## src/rtl/keypad_display_if.sv

```systemverilog
// Bundles the scanner-side key inputs and the display-side outputs of the
// keypad display driver so both ends can be wired with a single port.
interface keypad_display_if;
    logic [15:0] buffer;
    logic [3:0]  valid;
    logic [3:0]  an;
    logic [7:0]  seg;
    logic        frame_tick;

    modport master (
        output buffer,
        output valid,
        input  an,
        input  seg,
        input  frame_tick
    );

    modport slave (
        input  buffer,
        input  valid,
        output an,
        output seg,
        output frame_tick
    );
endinterface

```

## src/rtl/keypad_display_driver.sv

```systemverilog
// Multiplexes four recorded key codes onto a 4-digit common-anode 7-segment display,
// latching inputs only at frame boundaries and flashing digit 0's dp on a new key.
module keypad_display_driver #(
    parameter logic [15:0] REFRESH_DIV  = 16'd50000,
    parameter logic [3:0]  FLASH_FRAMES = 4'd8
) (
    input  logic             clk,
    input  logic             resetn,
    keypad_display_if.slave  bus
);

    localparam logic [15:0] DIV_LAST = REFRESH_DIV - 16'd1;

    logic [15:0] divCount_q, divCount_d;
    logic [1:0]  digit_q, digit_d;
    logic [15:0] bufLatch_q, bufLatch_d;
    logic [3:0]  validLatch_q, validLatch_d;
    logic [3:0]  flash_q, flash_d;
    logic [3:0]  an_q, an_d;
    logic [7:0]  seg_q, seg_d;
    logic        tick_q, tick_d;

    logic        lastDiv;
    logic        frameEnd;
    logic        inputsChanged;
    logic [7:0]  segHex;

    function automatic logic [7:0] hexSeg(input logic [3:0] nibble);
        logic [7:0] pattern;
        pattern = 8'hFF;
        case (nibble)
            4'h0: pattern = 8'hC0;
            4'h1: pattern = 8'hF9;
            4'h2: pattern = 8'hA4;
            4'h3: pattern = 8'hB0;
            4'h4: pattern = 8'h99;
            4'h5: pattern = 8'h92;
            4'h6: pattern = 8'h82;
            4'h7: pattern = 8'hF8;
            4'h8: pattern = 8'h80;
            4'h9: pattern = 8'h90;
            4'hA: pattern = 8'h88;
            4'hB: pattern = 8'h83;
            4'hC: pattern = 8'hC6;
            4'hD: pattern = 8'hA1;
            4'hE: pattern = 8'h86;
            4'hF: pattern = 8'h8E;
            default: pattern = 8'hFF;
        endcase
        return pattern;
    endfunction

    // Next-state: refresh divider, digit scan, frame-boundary capture, dp flash, output regs.
    always_comb begin
        divCount_d   = divCount_q + 16'd1;
        digit_d      = digit_q;
        bufLatch_d   = bufLatch_q;
        validLatch_d = validLatch_q;
        flash_d      = flash_q;
        tick_d       = 1'b0;

        lastDiv       = (divCount_q == DIV_LAST);
        frameEnd      = lastDiv && (digit_q == 2'd3);
        inputsChanged = (bus.buffer != bufLatch_q) || (bus.valid != validLatch_q);

        if (lastDiv) begin
            divCount_d = 16'd0;
            digit_d    = digit_q + 2'd1;
        end

        // A fresh newest key reloads the flash; otherwise it only ages once per frame.
        if (frameEnd) begin
            bufLatch_d   = bus.buffer;
            validLatch_d = bus.valid;
            tick_d       = 1'b1;
            if (inputsChanged && bus.valid[0]) begin
                flash_d = FLASH_FRAMES;
            end else if (flash_q != 4'd0) begin
                flash_d = flash_q - 4'd1;
            end
        end

        segHex = hexSeg(bufLatch_q[{digit_q, 2'b00} +: 4]);
        an_d   = ~(4'b0001 << digit_q);
        seg_d  = {~((digit_q == 2'd0) && (flash_q != 4'd0) && validLatch_q[0]),
                  validLatch_q[digit_q] ? segHex[6:0] : 7'h7F};
    end

    // State register with synchronous active-low reset; reset leaves the display dark.
    always_ff @(posedge clk) begin
        if (!resetn) begin
            divCount_q   <= 16'd0;
            digit_q      <= 2'd0;
            bufLatch_q   <= 16'd0;
            validLatch_q <= 4'd0;
            flash_q      <= 4'd0;
            an_q         <= 4'hF;
            seg_q        <= 8'hFF;
            tick_q       <= 1'b0;
        end else begin
            divCount_q   <= divCount_d;
            digit_q      <= digit_d;
            bufLatch_q   <= bufLatch_d;
            validLatch_q <= validLatch_d;
            flash_q      <= flash_d;
            an_q         <= an_d;
            seg_q        <= seg_d;
            tick_q       <= tick_d;
        end
    end

    assign bus.an         = an_q;
    assign bus.seg        = seg_q;
    assign bus.frame_tick = tick_q;

endmodule
```

## src/flat_wrapper.sv

```systemverilog
// flat-port wrapper written by rule: the top's interface ports become plain ports
module keypad_display_driver_flat 
#(
    parameter logic [15:0] REFRESH_DIV  = 16'd50000,
    parameter logic [3:0]  FLASH_FRAMES = 4'd8
)
  (clk, resetn, bus_buffer, bus_valid, bus_an, bus_seg, bus_frame_tick);
  keypad_display_if bus_i ();
  input  logic clk;
  input  logic resetn;
  input wire logic [$bits(bus_i.buffer)-1:0] bus_buffer;
  input wire logic [$bits(bus_i.valid)-1:0] bus_valid;
  output wire logic [$bits(bus_i.an)-1:0] bus_an;
  output wire logic [$bits(bus_i.seg)-1:0] bus_seg;
  output wire logic [$bits(bus_i.frame_tick)-1:0] bus_frame_tick;
  assign bus_i.buffer = bus_buffer;
  assign bus_i.valid = bus_valid;
  assign bus_an = bus_i.an;
  assign bus_seg = bus_i.seg;
  assign bus_frame_tick = bus_i.frame_tick;
  keypad_display_driver #(.REFRESH_DIV(REFRESH_DIV), .FLASH_FRAMES(FLASH_FRAMES)) u_core (.clk(clk), .resetn(resetn), .bus(bus_i));
endmodule
```

## config.mk

```make
export PLATFORM = asap7
export DESIGN_NAME = keypad_display_driver_flat
export DESIGN_NICKNAME = d
export VERILOG_FILES = /design/src/rtl/keypad_display_if.sv /design/src/rtl/keypad_display_driver.sv /design/src/flat_wrapper.sv
export SDC_FILE = /design/constraint.sdc
export NUM_CORES = 1
export LEC_CHECK = 0
export BUFFER_PORTS_ARGS = -buffer_cell BUFx2_ASAP7_75t_R
export CAP_MARGIN = 20
export CORE_ASPECT_RATIO = 0.8
export CORE_MARGIN = 0.5
export CORE_UTILIZATION = 40
export CORNER = WC
export DETAILED_ROUTE_END_ITERATION = 8
export SLEW_MARGIN = 10
export SYNTH_ARGS = -nofsm -noshare
export SYNTH_HDL_FRONTEND = slang
export SYNTH_SLANG_ARGS = --single-unit
```

## constraint.sdc

```tcl
# times in ps, capacitances in fF
create_clock -name clk -period 740 [get_ports clk]
set_input_delay 148 -clock clk [delete_from_list [all_inputs] [get_ports clk]]
set_output_delay 148 -clock clk [all_outputs]
set_load 2 [all_outputs]
```

Yosys cells after proc, flatten, opt, wreduce, memory -nomap -nowiden
Memory sizes are Yosys's and may differ from the RTL's. A register that Yosys moved wholly into a read port is not among the register bits.
Index checks and enable logic that the tools add are counted.
{"block": "op_classes", "n_reduce_logical": 12, "n_addsub": 3, "order_cmp": 1, "bitwise": 3, "n_div": 0, "shifts": 2, "muxes": 5, "mul": 0, "n_eq_ne": 4}
{"operator": "adder 16 x 1 -> 16 bit (second input constant)", "count": 1}
{"operator": "equality test 16 bit (second input constant)", "count": 1}
{"operator": "!= test 16 bit", "count": 1}
{"operator": "indexed part select 16 x 5 -> 4 bit", "count": 1}
{"operator": "two-way mux 4 bit", "count": 2}
{"operator": "logical AND 1 bit", "count": 4}
{"operator": "!= test 4 bit", "count": 1}
{"operator": "inverter 4 bit", "count": 1}
{"operator": "AND reduction 2 bit", "count": 2}
{"operator": "nonzero test 4 bit", "count": 1}
{"operator": "left shift 1 x 2 -> 4 bit (first input constant)", "count": 1}
{"operator": "subtractor 4 x 1 -> 4 bit (second input constant)", "count": 1}
{"operator": "< comparator 2 x 3 -> 1 bit (second input constant)", "count": 1}
{"operator": "adder 2 x 1 -> 2 bit (second input constant)", "count": 1}
{"operator": "binary-select mux 1 bit (select 2 bit)", "count": 1}
{"operator": "equality test 2 bit (second input constant)", "count": 1}
{"operator": "logical NOT 2 bit", "count": 1}
{"operator": "two-way mux 1 bit", "count": 2}
{"operator": "inverter 1 bit", "count": 2}
{"operator": "nonzero test 2 bit", "count": 1}
{"operator": "OR reduction 2 bit", "count": 1}
{"operator": "logical NOT 1 bit", "count": 1}
{"operator": "logical OR 1 bit", "count": 1}
{"block": "word_totals", "n_memories": 1, "mem_bits_rw": 0, "elab_cells": 39, "out_inout_bits": 13, "register_bits": 48, "mem_bits_ro": 112, "latch_bits": 0}
{"memory": "(no name shown)", "words": 16, "width": 7, "read_ports": 1, "rd_ports_with_merged_regs": 1, "wr": 0, "line_no": "keypad_display_driver.sv:31", "text": "case (nibble)"}

Longest topological paths before layout
Gate-level depths: netlist of run 1.
{"block": "depth", "depth_word": 5, "ltp_mapped": 9, "mapped_depth_nobuf": 6}

Worst setup path before layout of run 1
No wires, ideal clock.
{"block": "synth_path", "path_kind": "reg2reg", "from": "register u_core.divCount_q[0]", "to": "register u_core.divCount_q[14]", "stages_incl_launch_ff": 7, "t_arrival_ps": 511.9, "setup_time_ps": 27.6, "path_slack_ps": 200.5, "cell_sequence": "DFFHQNx1 > OR5x2 > OR4x2 > OR5x1 > OR3x1 > XOR2x2 > AND2x4"}
{"block": "synth_via", "elab_chain_cells": 2, "elab_cells_between_ends": 3, "classes_between": "1 x add/sub; 1 x eq/ne; 1 x reduce/logical"}
{"item": "start: declaration", "line_no": "keypad_display_driver.sv:14", "text": "logic [15:0] divCount_q, divCount_d;"}
{"item": "start signal: assignment", "line_no": "keypad_display_driver.sv:101", "text": "divCount_q <= divCount_d;"}
{"item": "branches (longest 2 deep; another with adder 16 x 1 -> 16 bit)"}
Parallel ways; which one is timed is not known.
A chain may end at the register's enable or synchronous reset.

Worst setup path after layout of run 1
Same ends and word-level chain as after synthesis.

==> results of run 1 <==
logic make-up after synthesis:
| group | after synthesis | synth area share |
|---|---|---|
| AND/OR/NAND/NOR | 118 | 0.263 |
| buffers and inverters | 74 | 0.103 |
| AO/OA/AOI/OAI | 54 | 0.151 |
| flip-flops | 55 | 0.387 |
| XOR/XNOR | 25 | 0.0967 |
cell usage after synthesis (5+ instances only):
cell      count
NOR2x1        8
BUFx2        35
AND3x1       16
AO21x1        5
NAND2x1      29
XNOR2x2      22
AO32x1        7
OR3x1        18
INVx1        39
AND2x2       10
OA211x2      24
OR4x1        10
OAI21x1       8
DFFHQNx1     55
OR2x2        12
metal layers:
layer,wire [um],part of all wire,vias to the layer above,track usage
M1,-,-,1105,-
M2,317,0.49,1398,0.180
M3,278,0.43,87,0.118
M4,41,0.063,18,0.0230
M5,15,0.023,0,0.0205
M6,0,0,0,0
M7,0,0,-,0
registers in the layout, indices dropped and copies added, names as in the netlist:
register and cells:
u_core.digit_q 2, u_core.bus.seg 8, u_core.flash_q 4, u_core.divCount_q 16
u_core.bus.an 4, u_core.bufLatch_q 16, u_core.validLatch_q 4, u_core.bus.frame_tick 1
layout by cell type, fill, tap and decap left out, types with 5 or more instances in the layout:
cell / synthesis / layout
DFFHQNx1: 55 / 55
OR4x1: 10 / 10
OAI21x1: 8 / 8
AO32x1: 7 / 7
OR3x1: 18 / 18
OR2x2: 12 / 12
AO21x1: 5 / 5
NOR2x1: 8 / 8
XNOR2x2: 22 / 22
BUFx4: 0 / 5
AND3x1: 16 / 16
BUFx2: 35 / 37
AND2x2: 10 / 10
INVx1: 39 / 39
OA211x2: 24 / 24
NAND2x1: 29 / 29
worst paths after layout:
kind / cells past startpoint / end / startpoint
worst max-delay path: 6 / u_core.divCount_q[14] / u_core.divCount_q[0]
worst min-delay path: 2 / u_core.bufLatch_q[15] / bus_buffer[15]
worst max register to register: 6 / u_core.divCount_q[14] / u_core.divCount_q[0]
worst min register to register: 2 / u_core.flash_q[3] / u_core.flash_q[3]
stage by stage:
stage	std cells	setup slack (ps)	utilization	total power [W]	hold WS, ps
floorplan	326	200	-	0.0000772	93.9
global placement	394	188	0.431	0.0000794	96.0
detailed placement	394	184	0.431	0.0000794	97.0
CTS	402	180	0.440	0.000113	89.7
global route	402	164	0.440	0.000115	87.4
finish	402	179	0.440	0.000112	92.4
report_power, final:
part           switching (W)  internal (W)  leakage (nW)   total [W]
sequential       0.000000463     0.0000691           148   0.0000697
clock              0.0000209     0.0000145          13.0   0.0000354
combinational     0.00000270    0.00000358           411  0.00000670
layout make-up:
class | count | area (um^2) | area share
multi-input combinational | 197 | 21.2 | 0.477
sequential | 55 | 16.0 | 0.361
timing repair buffer | 37 | 2.74 | 0.0617
tap | 66 | 1.92 | 0.0433
inverter | 39 | 1.71 | 0.0384
clock buffer | 8 | 0.816 | 0.0184
==> impl_metrics.py, run 1 <==
metrics = {
    "final_layout": {
        "fin_area_um2": 44.4,
        "diodes": 0,
        "layout.nets": 357,
        "fillCellCount": 524,
        "area_growth_pct": 7.07,
        "drive_gt1_frac": 0.372,
    },
    "die": {
        "row_count": 33,
        "die-area_um2": 125,
        "die_h_um": 10.1,
        "die_w_um": 12.4,
        "ios": 35,
        "core_area_um2": 101,
        "initial_utilization": 0.411,
    },
    "detailed_routing": {
        "post-route-drc-count": 0,
        "wl_um": 652,
        "wire_per_inst_um": 1.62,
        "antenna_left": 0,
        "via_per_inst": 6.49,
        "drtIter0Drc": 67,
        "num_vias": 2608,
        "dr.pass1.iters": 4,
    },
    "placement": {
        "io_buffer_count": 34,
        "place_hpwl_um": 475,
        "gp_congestion": 0.524,
        "place_area_um2": 43.6,
    },
    "setup_path": {
        "crit_chain": "OR5x2 -> OR4x2 -> OR5x1 -> OR3x1 -> XOR2x2 -> AND2x4",
        "start_kind": "flop",
        "cp.arrival_ps": 628,
        "slowest_stage": "DFFHQNx1",
        "required_ps": 807,
        "cp_top_family": "simple AND/OR/NAND/NOR gates",
        "path_buf_inv": 0,
        "path_class": "flop to flop",
        "cpPeakStageDelay_ps": 113,
        "endpoint_kind": "flop",
        "path_max_fanout": 6,
        "ff2ff_setup_slack_ps": 179,
    },
    "timing": {
        "hold_violations": 0,
        "tightest_slew_ps": 226,
        "post-route-period-util": 0.758,
        "fin_skew_ps": 5.24,
        "slew_headroom": 0.293,
        "rsz0062_at_grt": "false",
        "finalMaxSlewViolations": 0,
        "fin_setup_tns_ps": 0,
        "finalCriticalPeriod_ps": 561,
        "fmax_mhz": 1780,
        "setup_viol": 0,
    },
    "global_routing": {
        "first_global_vias": 2444,
        "grt_max_degree": 38,
        "gr-total-overflow": 0,
        "grt_pass1_wl_mm": 1.10,
        "grt_util_all_layers": 0.0693,
    },
    "clocking": {
        "cts_tree": "built",
        "post_cts_resized": 0,
        "clock_path_buffers": 2,
        "cts-root-buf": "BUFx4",
        "numCtsBuffers": 5,
        "insertion_delay_ps": 85,
        "htree_levels": 2,
        "cts_hold_buf": 0,
        "cts_sinks": 55,
        "cts_setup_buffers": 0,
        "clkSlewWorstSetupHoldPaths_ps": 44,
    },
    "logic_synthesis": {
        "yosys-top-cells-area": "DFFHQNx1 (39%), XNOR2x2 (8.5%), OA211x2 (6.7%)",
        "ys.flop_type": "DFFHQNx1",
        "yosysWarnings": 1,
        "synth_cells": 326,
        "ys_seq_area_frac": 0.387,
        "syn_nets": 348,
        "ys_ff_latch": 55,
        "synth.cell_area_um2": 41.5,
        "ys_types": 28,
        "async_reset_ff_frac": 0,
        "syn_area_per_cell_um2": 0.127,
        "synth_top_area_cell": "DFFHQNx1",
        "synth_top_cell_area_share": 0.387,
    },
    "outcome": {
        "status": "finished clean",
    },
    "pwr": {
        "leakage_nw": 572,
        "p_per_area_nw_per_um2": 2520,
        "peakVddDrop_mv": 0.760,
    },
    "flow_run": {
        "maxCapViolCount": 0,
    },
    "hold_path": {
        "min_path_type": "primary input to flop",
    },
}
(Power assumes the default switching activity.)
==> run 2, diff against run 1 <==
- ABC_AREA: default -> 1
- clock period: 740 -> 510 ps (I/O delays scaled with it)
==> impl_metrics.py, run 2 <==
metrics = {
    "setup_path": {
        "required_ps": 576,
        "cp.arrival_ps": 548,
        "endpoint_kind": "flop",
        "path_max_fanout": 8,
        "slowest_stage": "DFFHQNx1",
        "crit_chain": "INVx4 -> NOR2x2 -> NAND2x1 -> NAND3x2 -> INVx2 -> NAND2x1 -> NAND2x1 -> OR3x1 -> NAND2x2",
        "cp_common_cell": "NAND2x1",
        "cp_top_family": "simple AND/OR/NAND/NOR gates",
        "path_class": "flop to flop",
        "ff2ff_setup_slack_ps": 28,
        "cpPeakStageDelay_ps": 139,
        "worst_r2r_path_depth": 9,
        "start_kind": "flop",
        "rr_startpoint": "u_core.digit_q[0]",
        "reg2reg_to": "u_core.bus.seg[0]",
        "path_buf_inv": 2,
    },
    "placement": {
        "post-place-cells": 461,
        "place_hpwl_um": 568,
        "io_buffer_count": 34,
        "gp_congestion": 0.528,
    },
    "detailed_routing": {
        "post-route-drc-count": 0,
        "wl_um": 721,
        "antenna_left": 0,
        "wire_per_inst_um": 1.54,
        "num_vias": 2825,
        "drtIter0Drc": 24,
        "via_per_inst": 6.02,
        "dr.pass1.iters": 3,
    },
    "logic_synthesis": {
        "synthAdderAreaFrac": 0,
        "ys.flop_type": "DFFHQNx1",
        "synth_top_area_cell": "DFFHQNx1",
        "syn_nets": 380,
        "synthTopCellsByCount": "DFFHQNx1 (55), INVx1 (55), NAND2x1 (35)",
        "yosysWarnings": 1,
        "synth_comb_area_leader": "simple AND/OR/NAND/NOR gates",
        "ys_types": 30,
        "synth_cells": 358,
        "synth.cell_area_um2": 45.1,
        "yosys-top-cells-area": "DFFHQNx1 (36%), NAND2x1 (6.8%), OA21x2 (6.6%)",
        "synth_compound_area_frac": 0.174,
        "synth_top_cell_area_share": 0.356,
        "async_reset_ff_frac": 0,
        "ys_ff_latch": 55,
        "ys_seq_area_frac": 0.356,
        "syn_area_per_cell_um2": 0.126,
        "synth_xor_area_frac": 0.0818,
        "synth-simple-area-share": 0.313,
    },
    "clocking": {
        "post_cts_resized": 0,
        "cts_hold_buf": 0,
        "cts_sinks": 55,
        "numCtsBuffers": 5,
        "htree_levels": 2,
        "cts_tree": "built",
        "clock_path_buffers": 2,
        "cts-root-buf": "BUFx4",
        "cts_setup_buffers": 0,
        "insertion_delay_ps": 87,
        "clkSlewWorstSetupHoldPaths_ps": 46,
    },
    "pwr": {
        "power_w": 0.000181,
        "leakage_nw": 634,
        "p_per_area_nw_per_um2": 3570,
        "peakVddDrop_mv": 1.43,
    },
    "flow_run": {
        "maxCapViolCount": 0,
    },
    "die": {
        "core_area_um2": 112,
        "initial_utilization": 0.404,
        "ios": 35,
        "die_w_um": 12.9,
        "row_count": 35,
        "die-area_um2": 135,
        "die_h_um": 10.5,
    },
    "final_layout": {
        "layout_common_cells": "INVx1 (55), DFFHQNx1 (55), BUFx2 (38)",
        "diodes": 0,
        "instances_no_fill": 469,
        "layout.nets": 420,
        "area_growth_pct": 12.3,
        "fillCellCount": 582,
        "drive_gt1_frac": 0.343,
    },
    "timing": {
        "fin_skew_ps": 6.17,
        "post-route-period-util": 0.944,
        "tightest_slew_ps": 177,
        "slew_headroom": 0.446,
        "fmax_mhz": 2080,
        "finalCriticalPeriod_ps": 482,
        "setup_viol": 0,
        "rsz0062_at_grt": "false",
        "finalMaxSlewViolations": 0,
        "hold_violations": 0,
        "fin_setup_tns_ps": 0,
    },
    "hold_path": {
        "hold_depth": 3,
        "min_from": "bus_buffer[0]",
        "min_path_type": "primary input to flop",
        "holdPathEnd": "u_core.bufLatch_q[0]",
    },
    "global_routing": {
        "grt_util_all_layers": 0.0699,
        "first_global_vias": 2686,
        "gr-total-overflow": 0,
        "grt_pass1_wl_mm": 1.21,
        "grt_max_degree": 25,
    },
    "outcome": {
        "status": "finished clean",
    },
}
run 2: area by class of cell:
cell class / count / area [um^2] / area share
Sequential cell: 55 / 16.0 / 0.317
Inverter: 61 / 2.86 / 0.0564
Multi-Input combinational cell: 236 / 25.7 / 0.507
Tap cell: 70 / 2.04 / 0.0403
Clock buffer: 8 / 1.18 / 0.0233
Timing Repair Buffer: 39 / 2.86 / 0.0564
run 2: worst max-delay path by stage:
stage                                    to  cells past startpoint              start
after floorplan           u_core.bus.seg[0]                      8  u_core.digit_q[1]
after global routing      u_core.bus.seg[0]                      9  u_core.digit_q[0]
after detailed placement  u_core.bus.seg[0]                      9  u_core.digit_q[0]
final                     u_core.bus.seg[0]                      9  u_core.digit_q[0]
after global placement    u_core.bus.seg[0]                      9  u_core.digit_q[0]
after CTS                 u_core.bus.seg[0]                      9  u_core.digit_q[0]
run 2: cell families (layout without fill, tap and decap cells):
family | Yosys count | after routing
XOR/XNOR | 23 | 23
flip-flops | 55 | 55
AO/OA/AOI/OAI | 73 | 73
AND/OR/NAND/NOR | 140 | 140
buffers and inverters | 67 | 108
run 2: per-layer routing:
metal | GRT usage | routed length [um]
M4 | 0.0191 | 39
M7 | 0 | 0
M5 | 0.0163 | 17
M3 | 0.123 | 313
M6 | 0 | 0
M2 | 0.184 | 350
run 2: metrics by stage:
step | setup WS [ps] | instance area [um^2] | hold slack, ps | util
4_1_cts | 26.4 | 50.6 | 46.1 | 0.453
3_3_place_gp | 39.2 | 49.5 | 84.7 | 0.443
3_5_place_dp | 31.7 | 49.5 | 85.0 | 0.443
5_1_grt | 5.54 | 50.6 | 45.9 | 0.453
2_1_floorplan | 47.4 | 45.1 | 81.8 | -
6_report | 28.4 | 50.6 | 47.2 | 0.453
run 2: worst min-delay path: cells and delay by family:
| family | cells | cell delay, ps |
|---|---|---|
| compound gates | 2 | 32 |
| buf+inv | 1 | 27 |
run 2: power by group:
part | leakage, nW | internal (W) | switching (W)
clock network | 21.9 | 0.0000349 | 0.0000320
registers | 148 | 0.000100 | 0.000000592
logic | 464 | 0.00000655 | 0.00000605
total | 634 | 0.000141 | 0.0000386
==> run 3, diff against run 2 <==
- CORE_MARGIN: 0.5 -> 1
- GPL_TIMING_DRIVEN: default -> 0
==> impl_metrics.py, run 3 (synthesis results as in run 2) <==
metrics = {
    "final_layout": {
        "diodes": 0,
        "drive_gt1_frac": 0.348,
        "layout.nets": 420,
        "area_growth_pct": 11.4,
        "layout_common_cells": "INVx1 (55), DFFHQNx1 (53), BUFx2 (37)",
        "instances_no_fill": 467,
        "final_common_cell": "INVx1",
    },
    "detailed_routing": {
        "wl_m3_um": 311,
        "antenna_left": 0,
        "dr.pass1.iters": 2,
        "via_per_inst": 6.13,
        "detail_route.wirelength.m2_um": 395,
        "post-route-drc-count": 0,
        "wl_um": 771,
        "route.m4.wl_um": 49,
        "num_vias": 2861,
        "drtIter0Drc": 41,
        "wire_per_inst_um": 1.65,
    },
    "placement": {
        "gp_congestion": 0.549,
        "io_buffer_count": 33,
        "place_hpwl_um": 601,
        "post-place-cells": 459,
    },
    "setup_path": {
        "cp_common_cell": "NAND2x1",
        "start_kind": "flop",
        "path_max_fanout": 9,
        "crit_chain": "NOR2x2 -> AOI22x1 -> NAND3x2 -> INVx2 -> NAND2x1 -> NAND2x1 -> OR3x1 -> NAND2x2",
        "endpoint_kind": "flop",
        "cpPeakStageDelay_ps": 136,
        "cp.arrival_ps": 550,
        "cp_top_family": "simple AND/OR/NAND/NOR gates",
        "path_class": "flop to flop",
        "ff2ff_setup_slack_ps": 26,
        "required_ps": 576,
        "path_buf_inv": 1,
        "slowest_stage": "DFFHQNx2",
    },
    "pwr": {
        "p_switching_w": 0.0000383,
        "clkPwrFrac": 0.298,
        "internal-power_w": 0.000123,
        "power_w": 0.000162,
        "p_per_area_nw_per_um2": 3230,
        "power_frac_seq": 0.621,
        "netSwitchingFraction": 0.236,
        "comb_power_share": 0.081,
        "peakVddDrop_mv": 1.35,
        "leakage_nw": 627,
    },
    "timing": {
        "tightest_slew_ps": 134,
        "hold_violations": 0,
        "post-route-period-util": 0.948,
        "fmax_mhz": 2070,
        "slew_headroom": 0.580,
        "setup_viol": 0,
        "fin_skew_ps": 6.63,
        "rsz0062_at_grt": "false",
        "finalCriticalPeriod_ps": 484,
        "fin_setup_tns_ps": 0,
        "finalMaxSlewViolations": 0,
    },
    "die": {
        "ios": 35,
        "die_w_um": 13.9,
        "core_area_um2": 109,
        "die-area_um2": 159,
        "die_h_um": 11.5,
        "initial_utilization": 0.415,
        "row_count": 34,
    },
    "global_routing": {
        "grt_max_degree": 17,
        "grt_util_all_layers": 0.0609,
        "first_global_vias": 2646,
        "gr-total-overflow": 0,
        "grt_pass1_wl_mm": 1.25,
    },
    "clocking": {
        "numCtsBuffers": 5,
        "clkSlewWorstSetupHoldPaths_ps": 46,
        "cts_hold_buf": 0,
        "cts-root-buf": "BUFx4",
        "clock_path_buffers": 2,
        "htree_levels": 2,
        "cts_setup_buffers": 0,
        "insertion_delay_ps": 87,
        "cts_sinks": 55,
        "cts_tree": "built",
    },
    "flow_run": {
        "maxCapViolCount": 0,
    },
    "hold_path": {
        "min_path_type": "primary input to flop",
    },
    "outcome": {
        "status": "finished clean",
    },
}
run 3: changes by cell type in the layout (fill, tap and decap cells not counted):
cell / change
BUFx6f: +1
BUFx2: -1
BUFx24: -1
DFFHQNx1: -2
BUFx4f: -2
BUFx3: +1
INVx3: +2
DFFHQNx2: +2
run 3: layout make-up:
type                            instances  area [um^2]
Buffer                                  6        0.539
Clock buffer                            6        0.583
Clock inverter                          2        0.146
Fill cell                             582         58.3
Inverter                               61         2.86
Multi-Input combinational cell        236         25.7
Sequential cell                        55         16.1
Tap cell                               68         1.98
Timing Repair Buffer                   33         2.41
run 3: final timing paths:
check,startpoint,cells after the start,to
min reg2reg,u_core.divCount_q[14],1,u_core.divCount_q[14]
min,bus_buffer[0],3,u_core.bufLatch_q[0]
max reg2reg,u_core.digit_q[0],8,u_core.bus.seg[0]
max,u_core.digit_q[0],8,u_core.bus.seg[0]
run 3: tightest hold or removal path, stage by stage:
cell	delay (ps)
BUFx2	27
OAI21x1	19
AOI21x1	13
run 3: layer usage:
metal  track usage  part of all wire  vias to the layer above
M1               -                 -                     1214
M2           0.164              0.51                     1537
M3           0.100              0.40                       92
M4          0.0225             0.064                       18
M5          0.0139             0.019                        0
M6               0                 0                        0
M7               0                 0                        -
run 3: metrics by stage:
| step | hold WS (ps) | setup WS [ps] | util | cell area [um^2] |
|---|---|---|---|---|
| floorplan | 81.8 | 47.4 | - | 45.1 |
| global placement | 86.4 | 4.28 | 0.456 | 49.5 |
| finish | 47.4 | 26.4 | 0.463 | 50.2 |
| CTS | 45.2 | 3.98 | 0.463 | 50.2 |
| detailed placement | 85.3 | 3.57 | 0.456 | 49.5 |
| global route | 43.9 | 8.46 | 0.463 | 50.2 |
run 3: power by group through the flow:
stage / Clock (W) / Combinational [W] / Sequential, W
6_report: 0.0000484 / 0.0000132 / 0.000101
5_1_grt: 0.0000525 / 0.0000139 / 0.000101
4_1_cts: 0.0000497 / 0.0000133 / 0.000101
3_5_place_dp: 0 / 0.0000133 / 0.000105
3_3_place_gp: 0 / 0.0000132 / 0.000105
2_1_floorplan: 0 / 0.00000924 / 0.000105
run 3: what timing repair did:
item,CTS,global route
gates cloned,0,0
gates resized for setup,1,1
endpoints found under the setup margin,1,2
